<file path="config.mk">
export PLATFORM = asap7
export DESIGN_NAME = hazard_scoreboard_unit
export DESIGN_NICKNAME = d
export VERILOG_FILES = /design/src/rtl/hazard_scoreboard_unit.sv
export SDC_FILE = /design/constraint.sdc
export NUM_CORES = 1
export LEC_CHECK = 0
export ABC_AREA = 0
export ABC_CLOCK_PERIOD_IN_PS = 300
export BUFFER_PORTS_ARGS = -buffer_cell BUFx2_ASAP7_75t_R
export CAP_MARGIN = 20
export CORE_UTILIZATION = 52
export CORNER = TC
export CTS_BUF_LIST = BUFx2_ASAP7_75t_R BUFx4_ASAP7_75t_R BUFx8_ASAP7_75t_R
export DETAILED_ROUTE_END_ITERATION = 8
export PLACE_DENSITY = 0.92
export REMOVE_ABC_BUFFERS = 1
export SLEW_MARGIN = 15
export SYNTH_ARGS = -nofsm -noshare
export SYNTH_HDL_FRONTEND = slang
export SYNTH_SLANG_ARGS = --single-unit
</file>
<file path="constraint.sdc">
# times in ps, capacitances in fF
create_clock -name clk -period 300 [get_ports clk]
set_clock_uncertainty 20 [all_clocks]
set_input_delay 15 -clock clk [delete_from_list [all_inputs] [get_ports clk]]
set_output_delay 15 -clock clk [all_outputs]
set_load 1 [all_outputs]
</file>
<file path="src/rtl/hazard_scoreboard_unit.sv">
// rtl/hazard_scoreboard_unit.sv - forwarding/stall controller with internal in-flight tag tracking
//
// Purpose: tracks destination tags of instructions issued past ID in a FWD_STAGES-deep
// shift register. For the instruction in ID, it picks the youngest matching producer
// for each source operand, and it stalls when that producer is a load whose result is
// not usable yet.
//
// Ports:
//   clk, reset_n             clock, asynchronous active-low reset
//   id_valid                 valid instruction in ID
//   id_rs/id_rt              source registers; id_use_rs/id_use_rt qualify them
//   id_rd/id_reg_write       destination register and its write enable
//   id_is_load               ID instruction is a load
//   ex_flush                 squash the ID instruction (taken branch/jump)
//   stall                    hold PC and IF/ID, bubble into stage 1
//   fwa/fwb                  operand select: 0 = regfile, k = stage k
//   stall_cnt                stall cycle counter (HAZ_PERF_CNT_EN), else tied to 0
//
// Optional feature macro: HAZ_PERF_CNT_EN (saturating stall counter).

module hazard_scoreboard_unit #(
  parameter int REG_AW     = 4,
  parameter int FWD_STAGES = 3,
  parameter int LOAD_LAT   = 1,
  parameter int CNT_W      = 16,
  parameter int FW_W       = $clog2(FWD_STAGES + 1)
) (
  input  logic              clk,
  input  logic              reset_n,
  input  logic              id_valid,
  input  logic [REG_AW-1:0] id_rs,
  input  logic [REG_AW-1:0] id_rt,
  input  logic              id_use_rs,
  input  logic              id_use_rt,
  input  logic [REG_AW-1:0] id_rd,
  input  logic              id_reg_write,
  input  logic              id_is_load,
  input  logic              ex_flush,
  output logic              stall,
  output logic [FW_W-1:0]   fwa,
  output logic [FW_W-1:0]   fwb,
  output logic [CNT_W-1:0]  stall_cnt
);

  // Index i holds stage k = i+1 (index 0 is EX, top index retires).
  logic [FWD_STAGES-1:0] v_q, v_d;
  logic [FWD_STAGES-1:0] ld_q, ld_d;
  logic [REG_AW-1:0]     rd_q [FWD_STAGES];
  logic [REG_AW-1:0]     rd_d [FWD_STAGES];

  logic            haz_a, haz_b;
  logic [FW_W-1:0] fwa_c, fwb_c;
  logic            stall_c;

  // Youngest-producer select: scan oldest to youngest so the smallest k wins.
  always_comb begin
    fwa_c = '0;
    fwb_c = '0;
    haz_a = 1'b0;
    haz_b = 1'b0;
    for (int i = FWD_STAGES - 1; i >= 0; i--) begin
      if (id_valid && id_use_rs && v_q[i] && (rd_q[i] == id_rs)) begin
        fwa_c = FW_W'(i + 1);
        haz_a = ld_q[i] && ((i + 1) <= LOAD_LAT);
      end
      if (id_valid && id_use_rt && v_q[i] && (rd_q[i] == id_rt)) begin
        fwb_c = FW_W'(i + 1);
        haz_b = ld_q[i] && ((i + 1) <= LOAD_LAT);
      end
    end
    stall_c = id_valid && !ex_flush && (haz_a || haz_b);
  end

  assign stall = stall_c;
  assign fwa   = fwa_c;
  assign fwb   = fwb_c;

  // Older stages always shift, even while stalling or flushing, so a load hazard
  // clears on its own once the load moves past LOAD_LAT.
  always_comb begin
    v_d[0]  = id_valid && id_reg_write && !stall_c && !ex_flush;
    ld_d[0] = id_is_load;
    rd_d[0] = id_rd;
    for (int i = 1; i < FWD_STAGES; i++) begin
      v_d[i]  = v_q[i-1];
      ld_d[i] = ld_q[i-1];
      rd_d[i] = rd_q[i-1];
    end
  end

  always_ff @(posedge clk or negedge reset_n) begin
    if (!reset_n) begin
      v_q  <= '0;
      ld_q <= '0;
      for (int i = 0; i < FWD_STAGES; i++) begin
        rd_q[i] <= '0;
      end
    end else begin
      v_q  <= v_d;
      ld_q <= ld_d;
      for (int i = 0; i < FWD_STAGES; i++) begin
        rd_q[i] <= rd_d[i];
      end
    end
  end

`ifdef HAZ_PERF_CNT_EN
  logic [CNT_W-1:0] cnt_q, cnt_d;

  // Saturates at all-ones; only reset clears it.
  always_comb begin
    cnt_d = cnt_q;
    if (stall_c && (cnt_q != '1)) begin
      cnt_d = cnt_q + CNT_W'(1);
    end
  end

  always_ff @(posedge clk or negedge reset_n) begin
    if (!reset_n) begin
      cnt_q <= '0;
    end else begin
      cnt_q <= cnt_d;
    end
  end

  assign stall_cnt = cnt_q;
`else
  assign stall_cnt = '0;
`endif

endmodule
</file>
# After elaboration in Yosys (flattened, before gate mapping)
# Cells that the tools add are included.
[word_totals] ff_bits=16 out_inout_bits=21 elab_cells=41
[classes] n_eq_ne=6 n_mux=8 reduce_logical=22
[ops] cell="4-bit equality test" count=6
[ops] cell="1-bit logical AND" count=19
[ops] cell="2-bit two-way mux" count=6
[ops] cell="1-bit zero test" count=2
[ops] cell="1-bit two-way mux" count=2
[ops] cell="1-bit logical OR" count=1

# Logic depth before layout (Yosys ltp)
# Gate-level depths: netlist of run 1.
[depth] ltp_word=9 ltp_mapped=4

# Worst setup path after synthesis of run 1
# OpenSTA, ideal clock, no wires.
[synth_timing] path_kind="reg2reg" startpoint="reg rd_q (netlist bit rd_d[6])" endpoint="reg v_q[0]" setup_ps=21.7 arrival_time_ps=205.9 t_required_ps=258.3 path_slack_ps=52.4 path_stages_with_launch=5 synth_period_minus_slack_ps=247.6 cell_sequence="DFFASRHQNx1 OA211x2 OA211x2 NAND3x1 AND4x2"
[synth_between] elab_chain_cells=8 elab_cells_between_ends=11
[synth_lines] element="start, declared" line_no="48" rtl="logic [REG_AW-1:0] rd_q [FWD_STAGES];"
[synth_lines] element="start signal, assigned by index" line_no="102" rtl="rd_q[i] <= rd_d[i];"
[synth_lines] element="4-bit equality test (on tied branches)" line_no="62, 66"
[synth_lines] element="1-bit logical AND (on tied branches)" line_no="62, 66"
[synth_lines] element="1-bit two-way mux (on tied branches)" line_no="62, 66"
[synth_lines] element="1-bit logical OR (*)" line_no="71" rtl="stall_c = id_valid && !ex_flush && (haz_a || haz_b);"
[synth_lines] element="1-bit logical AND (*)" line_no="71"
[synth_lines] element="1-bit zero test (*)" line_no="81" rtl="v_d[0] = id_valid && id_reg_write && !stall_c && !ex_flush;"
[synth_lines] element="1-bit logical AND (*) (2 in series)" line_no="81"
[synth_lines] element="named net v_d[0]" line_no="46" rtl="logic [FWD_STAGES-1:0] v_q, v_d;"
[synth_lines] element="end signal, assigned" line_no="99" rtl="v_q <= v_d;"
[synth_lines] element="end, declared" line_no="46"
# Mark *: on every way through the listed nets, which the timed path passes. The rest lies on a longest branch.

# Worst setup path in the final report of run 1
[layout_timing] startpoint="reg rd_q (netlist bit rd_d[5])" endpoint="out stall"
[layout_between] elab_chain_cells=5 elab_cells_between_ends=8
[layout_lines] element="4-bit equality test (on tied branches)" line_no="62, 66"
[layout_lines] element="1-bit logical AND (on tied branches)" line_no="62, 66"
[layout_lines] element="1-bit two-way mux (on tied branches)" line_no="62, 66"
[layout_lines] element="1-bit logical OR (*)" line_no="71"
[layout_lines] element="1-bit logical AND (*)" line_no="71"
[layout_lines] element="end, declared" line_no="39" rtl="output logic stall,"
# Mark *: on every way between the ends. The rest lies on a longest branch, timed or not.

==> results of run 1 <==
## area by class of cell
| type | instances | area share, % |
|---|---|---|
| clock buffer | 4 | 1.926 |
| inverter | 13 | 2.782 |
| multi-input combinational | 56 | 32.67 |
| sequential | 16 | 29.67 |
| tap | 38 | 5.421 |
| tie | 32 | 6.847 |
| timing repair buffer | 56 | 20.68 |
## cell usage after synthesis
cell | n | area share (%)
AOI22x1 | 1 | 1.0
AND4x2 | 3 | 2.4
INVx1 | 13 | 3.9
OR3x1 | 2 | 1.2
XNOR2x2 | 5 | 5.5
OR5x1 | 1 | 0.80
DFFASRHQNx1 | 16 | 42
XNOR2x1 | 2 | 2.4
AND2x2 | 6 | 3.6
OR4x1 | 3 | 2.1
XOR2x2 | 10 | 11
TIELOx1 | 1 | 0.30
AND3x1 | 2 | 1.2
NAND3x1 | 1 | 1.1
AO32x1 | 1 | 0.80
AOI21x1 | 2 | 1.6
NAND2x1 | 5 | 3.0
AO21x1 | 2 | 1.2
AND4x1 | 1 | 0.70
NOR2x1 | 4 | 2.4
BUFx2 | 16 | 8.0
OA211x2 | 4 | 3.2
OR2x2 | 1 | 0.60
TIEHIx1 | 1 | 0.30
## sequential cells by signal, indices dropped and copies added (netlist names)
signal / cells
ld_q: 1
rd_q: 4
v_q: 3
rd_d: 8
## layer usage
layer / wire length (um) / share of wire, % / vias to the layer above
M1: - / - / 430
M2: 88 / 31 / 553
M3: 141 / 49 / 78
M4: 34 / 12 / 26
M5: 23 / 8.0 / 0
M6: 0 / 0 / 0
M7: 0 / 0 / -
## metrics by stage
stage / total power [uW] / TNS (ps)
final: 130.3 / -20.45
after CTS: 129.2 / -16.53
after global placement: 82.37 / 0
after floorplan: 73.35 / 0
after global routing: 134.4 / -50.50
after detailed placement: 82.79 / 0
## power groups by stage
stage	Clock (uW)	Sequential, uW	Combinational, uW
global route	43.3	53.8	37.3
detailed placement	0	55.3	27.5
floorplan	0	55.0	18.4
global placement	0	55.2	27.1
finish	41.0	53.6	35.7
CTS	41.2	53.5	34.5
## cell families after synthesis
group           Yosys count
simple gates             29
buf+inv                  29
xor+xnor                 17
flops                    16
compound gates           10
other cells               2
## path summary, 6_finish.rpt
path	end	slack, ps	cells after the start
worst min-delay path	v_q[0]	4	5
max in group asynchronous	ld_q[0]	223	5
worst max-delay path	stall	-11	5
worst min register to register	v_q[1]	33	1
worst max register to register	v_q[0]	39	5
min in group asynchronous	rd_q[1]	14	5
## critical path, delay by kind of cell (launching register included)
family / cells / cell delay (ps)
AND/OR/NAND/NOR: 2 / 72
buffers and inverters: 1 / 17
XOR/XNOR: 1 / 30
AO/OA/AOI/OAI: 1 / 31
flip-flops: 1 / 82
## repair_timing
action,4_1_cts,5_1_grt
pin swaps,5,2
setup buffers,3,2
gates cloned,0,0
hold buffers,27,0
gates resized for setup,2,3
hold endpoints to repair,22,0
endpoints found under the setup margin,4,5
==> impl_metrics.py, run 1 <==
metrics = {
    "status": {
        "status": "complete, but fails checks",
        "violations": "negative setup slack",
    },
    "synth": {
        "synthesis.area_sq_um": 14.57,
        "syn_avg_cell_area_sq_um": 0.1414,
        "syn_inst": 103,
        "synth_compound_area_share_pct": 7.808,
        "synth-simple-area-share_pct": 19.12,
        "yosys_warnings": 1,
        "synth_fa_ha_area_share_pct": 0,
        "synth-xor-area-share_pct": 18.92,
        "synth_cell_types": 24,
        "ys_seq_area_share_pct": 41.64,
        "synth_comb_area_leader": "simple AND/OR/NAND/NOR gates",
        "yosys_register_bits": 16,
    },
    "grt": {
        "busiest_layer": "M3",
        "grt_pass1_vias": 1066,
        "grt_pass1_wl_um": 459,
        "use_m2_pct": 12.92,
        "overflow": 0,
        "grt_util_m3_pct": 14.61,
        "grt_max_degree": 17,
        "use_m4_pct": 2.843,
        "track_usage_pct": 7.013,
    },
    "worst_setup_path": {
        "slowest_delay_ps": 82,
        "r2r_start": "rd_d[6]",
        "startpoint": "rd_d[5]",
        "timing_worst_setup_path_type": "reg -> out",
        "crit_fanout": 4,
        "end_kind": "primary output",
        "critPathRequiredTime_ps": 265,
        "crit_slowest_cell": "DFFASRHQNx1",
        "startpoint_type": "register",
        "critPathArrivalTime_ps": 276,
        "crit_chain": "XNOR2x1 -> OR5x1 -> NOR2x1 -> OA211x2 -> BUFx3",
    },
    "route": {
        "ant_nets": 0,
        "via_per_inst": 5.056,
        "wl_per_cell_um": 1.340,
        "routed_wl_um": 288,
        "drtIter0Drc": 16,
        "drtPass1Iterations": 3,
        "vias": 1087,
        "drc": 0,
    },
    "place": {
        "io_buffers": 24,
        "preCtsSetupSlack_ps": 32.29,
        "place_area_sq_um": 17.57,
        "place_inst": 179,
        "post-dp-hpwl_um": 222.3,
        "place_congestion": 0.4697,
    },
    "pwr": {
        "p_int_uw": 92.35,
        "p_leak_uw": 0.01389,
        "clkPwrFrac_pct": 31.5,
        "p_sw_share_pct": 29.10,
        "p_switching_uw": 37.91,
        "combPwrFrac_pct": 27.4,
        "max-vdd-ir-drop_mv": 2.597,
        "power_density_nw_per_um2": 6373,
        "seq_power_share_pct": 41.2,
    },
    "clock_network": {
        "cts_tree": "done",
        "clk_latency_ps": 43,
        "cts_root_buf": "BUFx2",
        "clk_pin_slew_ps": 28,
        "cts.path.max_buffers": 2,
        "cts.sinks": 16,
        "cts_max_level": 1,
        "numCtsBuffers": 3,
    },
    "floorplanning": {
        "die_width_um": 7.292,
        "ioPinCount": 41,
        "fp-row-count": 19,
        "design.core.area_sq_um": 26.87,
        "initial_utilization_pct": 54.20,
        "die_h_um": 7.292,
        "die_area_sq_um": 53.17,
    },
    "layout": {
        "fin_cells": 215,
        "antenna_cells": 0,
        "synthToLayoutAreaGrowth_pct": 40.34,
        "drive_above_1_share_pct": 50.28,
        "final_area_sq_um": 20.44,
        "multiInputGateArea_sq_um": 6.678,
        "postLayoutCoreUtil_pct": 76.07,
        "final_common_cell": "BUFx2",
        "ff_latch_area_sq_um": 6.065,
        "final_cell_mix": "49 x BUFx2, 16 x TIELOx1, 16 x DFFASRHQNx1, 16 x TIEHIx1, 13 x INVx1",
        "finalNetCount": 198,
        "fillers": 111,
    },
    "sta": {
        "drv_slew": 0,
        "worst_pin_slew_ps": 68.35,
        "grt_setup_unrepaired": "yes",
        "setup_viol": 2,
        "whs_ps": 4.117,
        "timing.slew.headroom_pct": 78.64,
        "period_minus_slack_ps": 310.8,
        "fmax_mhz": 3217,
        "final_hold_viol_count": 0,
        "layout_setup_ws_ps": -10.83,
        "post-route-period-util_pct": 103.6,
    },
    "flow_run": {
        "max_cap_violations": 0,
    },
    "worst_hold_path": {
        "hold_path.class": "in -> reg",
        "hold_start": "ex_flush",
    },
}
Power figures use the tool's default switching activity.
==> run 2: changes to the inputs <==
--- a/config.mk
+++ b/config.mk
@@ -14,7 +14,6 @@
 export CTS_BUF_LIST = BUFx2_ASAP7_75t_R BUFx4_ASAP7_75t_R BUFx8_ASAP7_75t_R
 export DETAILED_ROUTE_END_ITERATION = 8
 export PLACE_DENSITY = 0.92
-export REMOVE_ABC_BUFFERS = 1
 export SLEW_MARGIN = 15
 export SYNTH_ARGS = -nofsm -noshare
 export SYNTH_HDL_FRONTEND = slang
==> run 2 against run 1 <==
The flow still finishes with violations (negative setup slack). Largest power group unchanged. Highest routed layer unchanged. Die area is the same. Sequential share of layout area is 0.25 points lower. Core utilization grew 0.65 points. First-iteration DRC count up 6.3%. Critical endpoint unchanged.
==> impl_metrics.py, run 2 (same netlist as run 1, synthesis figures left out) <==
metrics = {
    "layout": {
        "final_area_sq_um": 20.62,
        "multiInputGateArea_sq_um": 6.678,
        "final_cell_mix": "49 x BUFx2, 16 x TIELOx1, 16 x DFFASRHQNx1, 16 x TIEHIx1, 13 x INVx1",
        "synthToLayoutAreaGrowth_pct": 41.55,
        "final_common_cell": "BUFx2",
        "largest_reg_flops": 8,
        "finalNetCount": 200,
        "fin_cells": 217,
        "drive_above_1_share_pct": 50.84,
        "antenna_cells": 0,
        "ff_latch_area_sq_um": 6.065,
        "fillers": 131,
    },
    "route": {
        "drtPass1Iterations": 2,
        "routed_wl_um": 311,
        "via_per_inst": 5.281,
        "vias": 1146,
        "ant_nets": 0,
        "wl_per_cell_um": 1.433,
        "drc": 0,
        "drtIter0Drc": 17,
    },
    "place": {
        "post-dp-hpwl_um": 245.1,
        "place_inst": 179,
        "place_area_sq_um": 17.57,
        "place_congestion": 0.4803,
        "io_buffers": 24,
    },
    "sta": {
        "timing.slew.headroom_pct": 78.70,
        "drv_slew": 0,
        "grt_setup_unrepaired": "yes",
        "setup_viol": 2,
        "fmax_mhz": 3223,
        "period_minus_slack_ps": 310.2,
        "worst_pin_slew_ps": 68.16,
        "final_hold_viol_count": 0,
        "post-route-period-util_pct": 103.4,
        "layout_setup_ws_ps": -10.23,
        "whs_ps": 5.546,
        "tns_ps": -19.11,
    },
    "pwr": {
        "combPwrFrac_pct": 27.8,
        "max-vdd-ir-drop_mv": 3.236,
        "p_int_uw": 92.62,
        "power_density_nw_per_um2": 6356,
        "p_switching_uw": 38.39,
        "total_power_uw": 131.0,
        "p_leak_uw": 0.01420,
        "clkPwrFrac_pct": 31.3,
        "p_sw_share_pct": 29.30,
        "seq_power_share_pct": 40.8,
    },
    "worst_setup_path": {
        "r2r_slack_ps": 43,
        "crit_fanout": 4,
        "end_kind": "primary output",
        "worst-path-buf-inv": 1,
        "rr_endpoint": "v_q[0]",
        "critPathArrivalTime_ps": 275,
        "slowest_delay_ps": 80,
        "r2r_start": "rd_d[4]",
        "crit_slowest_cell": "DFFASRHQNx1",
        "startpoint_type": "register",
        "critPathRequiredTime_ps": 265,
        "cpLargestDelayFamily": "flip-flops",
        "r2r_cells": 6,
        "timing_worst_setup_path_type": "reg -> out",
        "crit_chain": "XNOR2x1 -> OR5x1 -> NOR2x1 -> OA211x2 -> BUFx3",
    },
    "grt": {
        "grt_pass1_wl_um": 510,
        "grt_max_degree": 17,
        "overflow": 0,
        "grt_pass1_vias": 1156,
        "track_usage_pct": 7.710,
    },
    "clock_network": {
        "clk_pin_slew_ps": 27,
        "numCtsBuffers": 3,
        "cts.path.max_buffers": 2,
        "clk_latency_ps": 44,
        "cts_tree": "done",
        "cts_root_buf": "BUFx2",
        "cts_max_level": 1,
        "cts.sinks": 16,
    },
    "floorplanning": {
        "die_h_um": 7.292,
        "design.core.area_sq_um": 26.87,
        "fp-row-count": 19,
        "ioPinCount": 41,
        "initial_utilization_pct": 54.20,
        "die_width_um": 7.292,
        "die_area_sq_um": 53.17,
    },
    "worst_hold_path": {
        "hold_start": "ex_flush",
        "hold_path.class": "in -> reg",
        "hold_end": "v_q[0]",
        "hold_depth": 5,
    },
    "status": {
        "violations": "negative setup slack",
        "status": "complete, but fails checks",
    },
    "flow_run": {
        "max_cap_violations": 0,
    },
}
-- run 2: worst min-delay path, stage by stage --
cell	delay (ps)
BUFx2	13
INVx1	6
AND2x2	18
AND4x2	17
BUFx2	18
-- run 2: area by class of cell --
cell class / count / area share (%)
multi-input cells: 56 / 32.39
flip-flops and latches: 16 / 29.42
repair buffers: 58 / 21.36
tie cells: 32 / 6.789
well taps: 38 / 5.375
inverters: 13 / 2.758
clock buffers: 4 / 1.909
-- run 2: what timing repair did --
item	in CTS	in global routing
setup endpoints to repair	5	5
pin swaps	9	2
resized for setup	2	3
setup buffers	6	1
hold buffers	27	0
endpoints found under the hold margin	22	0
-- run 2: metrics by stage --
stage | setup WS (ps) | utilization (%)
after floorplan | 52.39 | -
after global placement | 35.21 | 65.38
after detailed placement | 31.71 | 65.38
after CTS | -11.76 | 76.23
after global routing | -17.71 | 76.72
final | -10.23 | 76.72
-- run 2: layer usage --
layer | vias up | wire, um | GRT usage [%] | part of all wire [%]
M7 | - | 0 | 0 | 0
M6 | 0 | 0 | 0 | 0
M5 | 0 | 20 | 3.073 | 6.4
M4 | 22 | 38 | 2.762 | 12
M3 | 95 | 162 | 17.57 | 52
M2 | 595 | 88 | 14.06 | 28
M1 | 434 | - | - | -
-- run 2: how the worst max path moves through the flow --
stage          startpoint     end  slack, ps  cells after the start
6_report          rd_d[5]   stall        -10                      5
5_1_grt           rd_d[5]   stall        -18                      5
3_5_place_dp      rd_d[6]   stall         32                      5
3_3_place_gp      rd_d[6]   stall         35                      5
2_1_floorplan     rd_d[6]  v_q[0]         52                      4
4_1_cts           rd_d[5]   stall        -12                      5
-- run 2: power by group through the flow --
| stage | sequential (uW) | clock, uW | combinational [uW] |
|---|---|---|---|
| floorplan | 55.0 | 0 | 21.8 |
| global placement | 55.2 | 0 | 27.2 |
| detailed placement | 55.4 | 0 | 27.7 |
| CTS | 53.4 | 41.4 | 35.7 |
| global route | 53.7 | 43.4 | 38.0 |
| finish | 53.5 | 41.1 | 36.5 |
==> run 3: changes to the inputs <==
--- a/config.mk
+++ b/config.mk
@@ -9,11 +9,12 @@
 export ABC_CLOCK_PERIOD_IN_PS = 300
 export BUFFER_PORTS_ARGS = -buffer_cell BUFx2_ASAP7_75t_R
 export CAP_MARGIN = 20
+export CORE_ASPECT_RATIO = 0.7
 export CORE_UTILIZATION = 52
 export CORNER = TC
 export CTS_BUF_LIST = BUFx2_ASAP7_75t_R BUFx4_ASAP7_75t_R BUFx8_ASAP7_75t_R
 export DETAILED_ROUTE_END_ITERATION = 8
-export PLACE_DENSITY = 0.92
+export PLACE_DENSITY_LB_ADDON = 0.15
 export SLEW_MARGIN = 15
 export SYNTH_ARGS = -nofsm -noshare
 export SYNTH_HDL_FRONTEND = slang
==> run 3 against run 2 <==
The run still ends with negative setup slack unresolved. Via count rose by 1.7%. Routed wire length is 3.5% lower. Critical path depth rose by 1. Sequential share of layout area is 0.23 points higher. Clock power decreased by 30%. Largest cell class unchanged.
==> impl_metrics.py, run 3 (same netlist as run 1, synthesis figures left out) <==
metrics = {
    "layout": {
        "drive_above_1_share_pct": 50.84,
        "largest_reg_flops": 8,
        "finalNetCount": 201,
        "fin_cells": 211,
        "final_common_cell": "BUFx2",
        "synthToLayoutAreaGrowth_pct": 40.44,
        "antenna_cells": 0,
        "final_cell_mix": "50 x BUFx2, 16 x TIELOx1, 16 x DFFASRHQNx1, 16 x TIEHIx1, 13 x INVx1",
    },
    "status": {
        "violations": "negative setup slack",
        "status": "complete, but fails checks",
    },
    "pwr": {
        "power_density_nw_per_um2": 5839,
        "p_int_uw": 82.21,
        "p_leak_uw": 0.01420,
        "clkPwrFrac_pct": 24.2,
        "p_switching_uw": 37.22,
        "p_sw_share_pct": 31.16,
        "combPwrFrac_pct": 31.1,
        "seq_power_share_pct": 44.8,
        "max-vdd-ir-drop_mv": 1.196,
    },
    "sta": {
        "final_hold_viol_count": 0,
        "timing.slew.headroom_pct": 78.24,
        "layout_setup_ws_ps": -8.203,
        "grt_setup_unrepaired": "yes",
        "fmax_mhz": 3245,
        "worst_pin_slew_ps": 69.63,
        "tns_ps": -15.79,
        "setup_viol": 2,
        "post-route-period-util_pct": 102.7,
        "drv_slew": 0,
        "period_minus_slack_ps": 308.2,
    },
    "route": {
        "wl_per_cell_um": 1.422,
        "drtPass1Iterations": 3,
        "vias": 1165,
        "ant_nets": 0,
        "via_per_inst": 5.521,
        "routed_wl_um": 300,
        "drc": 0,
        "drtIter0Drc": 12,
    },
    "place": {
        "post-dp-hpwl_um": 231.7,
        "place_inst": 173,
        "place_congestion": 0.4825,
        "io_buffers": 24,
    },
    "grt": {
        "grt_pass1_vias": 1107,
        "overflow": 0,
        "grt_max_degree": 17,
        "track_usage_pct": 7.150,
        "grt_pass1_wl_um": 477,
    },
    "worst_hold_path": {
        "hold_path.class": "in -> reg",
    },
    "floorplanning": {
        "die_width_um": 8.325,
        "die_area_sq_um": 53.51,
        "ioPinCount": 41,
        "fp-row-count": 16,
        "initial_utilization_pct": 53.82,
        "design.core.area_sq_um": 27.06,
        "die_h_um": 6.428,
    },
    "clock_network": {
        "numCtsBuffers": 3,
        "clk_latency_ps": 43,
        "cts_root_buf": "BUFx2",
        "cts.path.max_buffers": 2,
        "cts.sinks": 16,
        "cts_max_level": 1,
        "cts_tree": "done",
        "clk_pin_slew_ps": 27,
    },
    "worst_setup_path": {
        "crit_slowest_cell": "DFFASRHQNx1",
        "slowest_delay_ps": 71,
        "end_kind": "primary output",
        "critPathArrivalTime_ps": 273,
        "critPathRequiredTime_ps": 265,
        "cpLargestDelayFamily": "simple AND/OR/NAND/NOR gates",
        "worst-path-buf-inv": 2,
        "crit_chain": "BUFx3 -> NOR2x1 -> OR5x1 -> NOR2x1 -> OA211x2 -> BUFx3",
        "timing_worst_setup_path_type": "reg -> out",
        "crit_fanout": 3,
        "startpoint_type": "register",
    },
    "flow_run": {
        "max_cap_violations": 0,
    },
}
-- run 3: worst reg2reg max path: stages (launching register included) --
cell and delay [ps]:
DFFASRHQNx1 74, OA211x2 37, OA211x2 42, NAND3x1 20, AND4x2 37, BUFx2 19
-- run 3: area by class of cell --
| class | instances | area [sq um] |
|---|---|---|
| Multi-Input combinational cell | 56 | 6.736 |
| Fill cell | 138 | 6.605 |
| Tap cell | 32 | 0.9331 |
| Sequential cell | 16 | 6.065 |
| Clock buffer | 3 | 0.2187 |
| Timing Repair Buffer | 59 | 4.534 |
| Tie cell | 32 | 1.400 |
| Inverter | 13 | 0.5686 |
-- run 3: per-layer routing --
layer	GRT usage, %	wire length (um)	vias to the layer above
M4	3.456	46	23
M1	-	-	435
M6	0	0	0
M5	2.815	13	0
M7	0	0	-
M3	14.10	141	94
M2	14.83	98	613
-- run 3: path summary, 6_finish.rpt --
path | start | end | slack, ps | depth (start not counted)
worst max-delay path | rd_d[6] | stall | -8 | 6
worst min-delay path | ex_flush | v_q[0] | 6 | 5
worst max register to register | rd_d[6] | v_q[0] | 34 | 5
worst min register to register | v_q[0] | v_q[1] | 35 | 1
max in group asynchronous | reset_n | rd_d[4] | 220 | 5
min in group asynchronous | reset_n | rd_q[3] | 16 | 5
-- run 3: what timing repair did --
action,4_1_cts,5_1_grt
setup buffers,3,5
endpoints found under the setup margin,4,4
hold buffers,26,1
resized for setup,3,2
pin swaps,1,5
endpoints found under the hold margin,22,1
-- run 3: power by group through the flow --
stage | registers (uW) | logic, uW | clock network [uW]
global route | 53.7 | 38.7 | 30.8
global placement | 55.2 | 27.5 | 0
finish | 53.5 | 37.1 | 28.9
detailed placement | 55.3 | 27.7 | 0
CTS | 53.6 | 34.9 | 29.0
floorplan | 55.0 | 21.8 | 0
-- run 3: through the flow --
stage	cell area (sq um)	setup slack [ps]	power, uW	util, %	hold WS (ps)
2_1_floorplan	15.88	52.39	76.78	-	-26.16
3_3_place_gp	17.39	34.26	82.72	64.28	0.4217
3_5_place_dp	17.39	32.40	83.00	64.28	0.5002
4_1_cts	19.92	-9.535	117.5	73.60	0.9071
5_1_grt	20.46	-15.68	123.2	75.59	6.703
6_report	20.46	-8.203	119.4	75.59	6.331
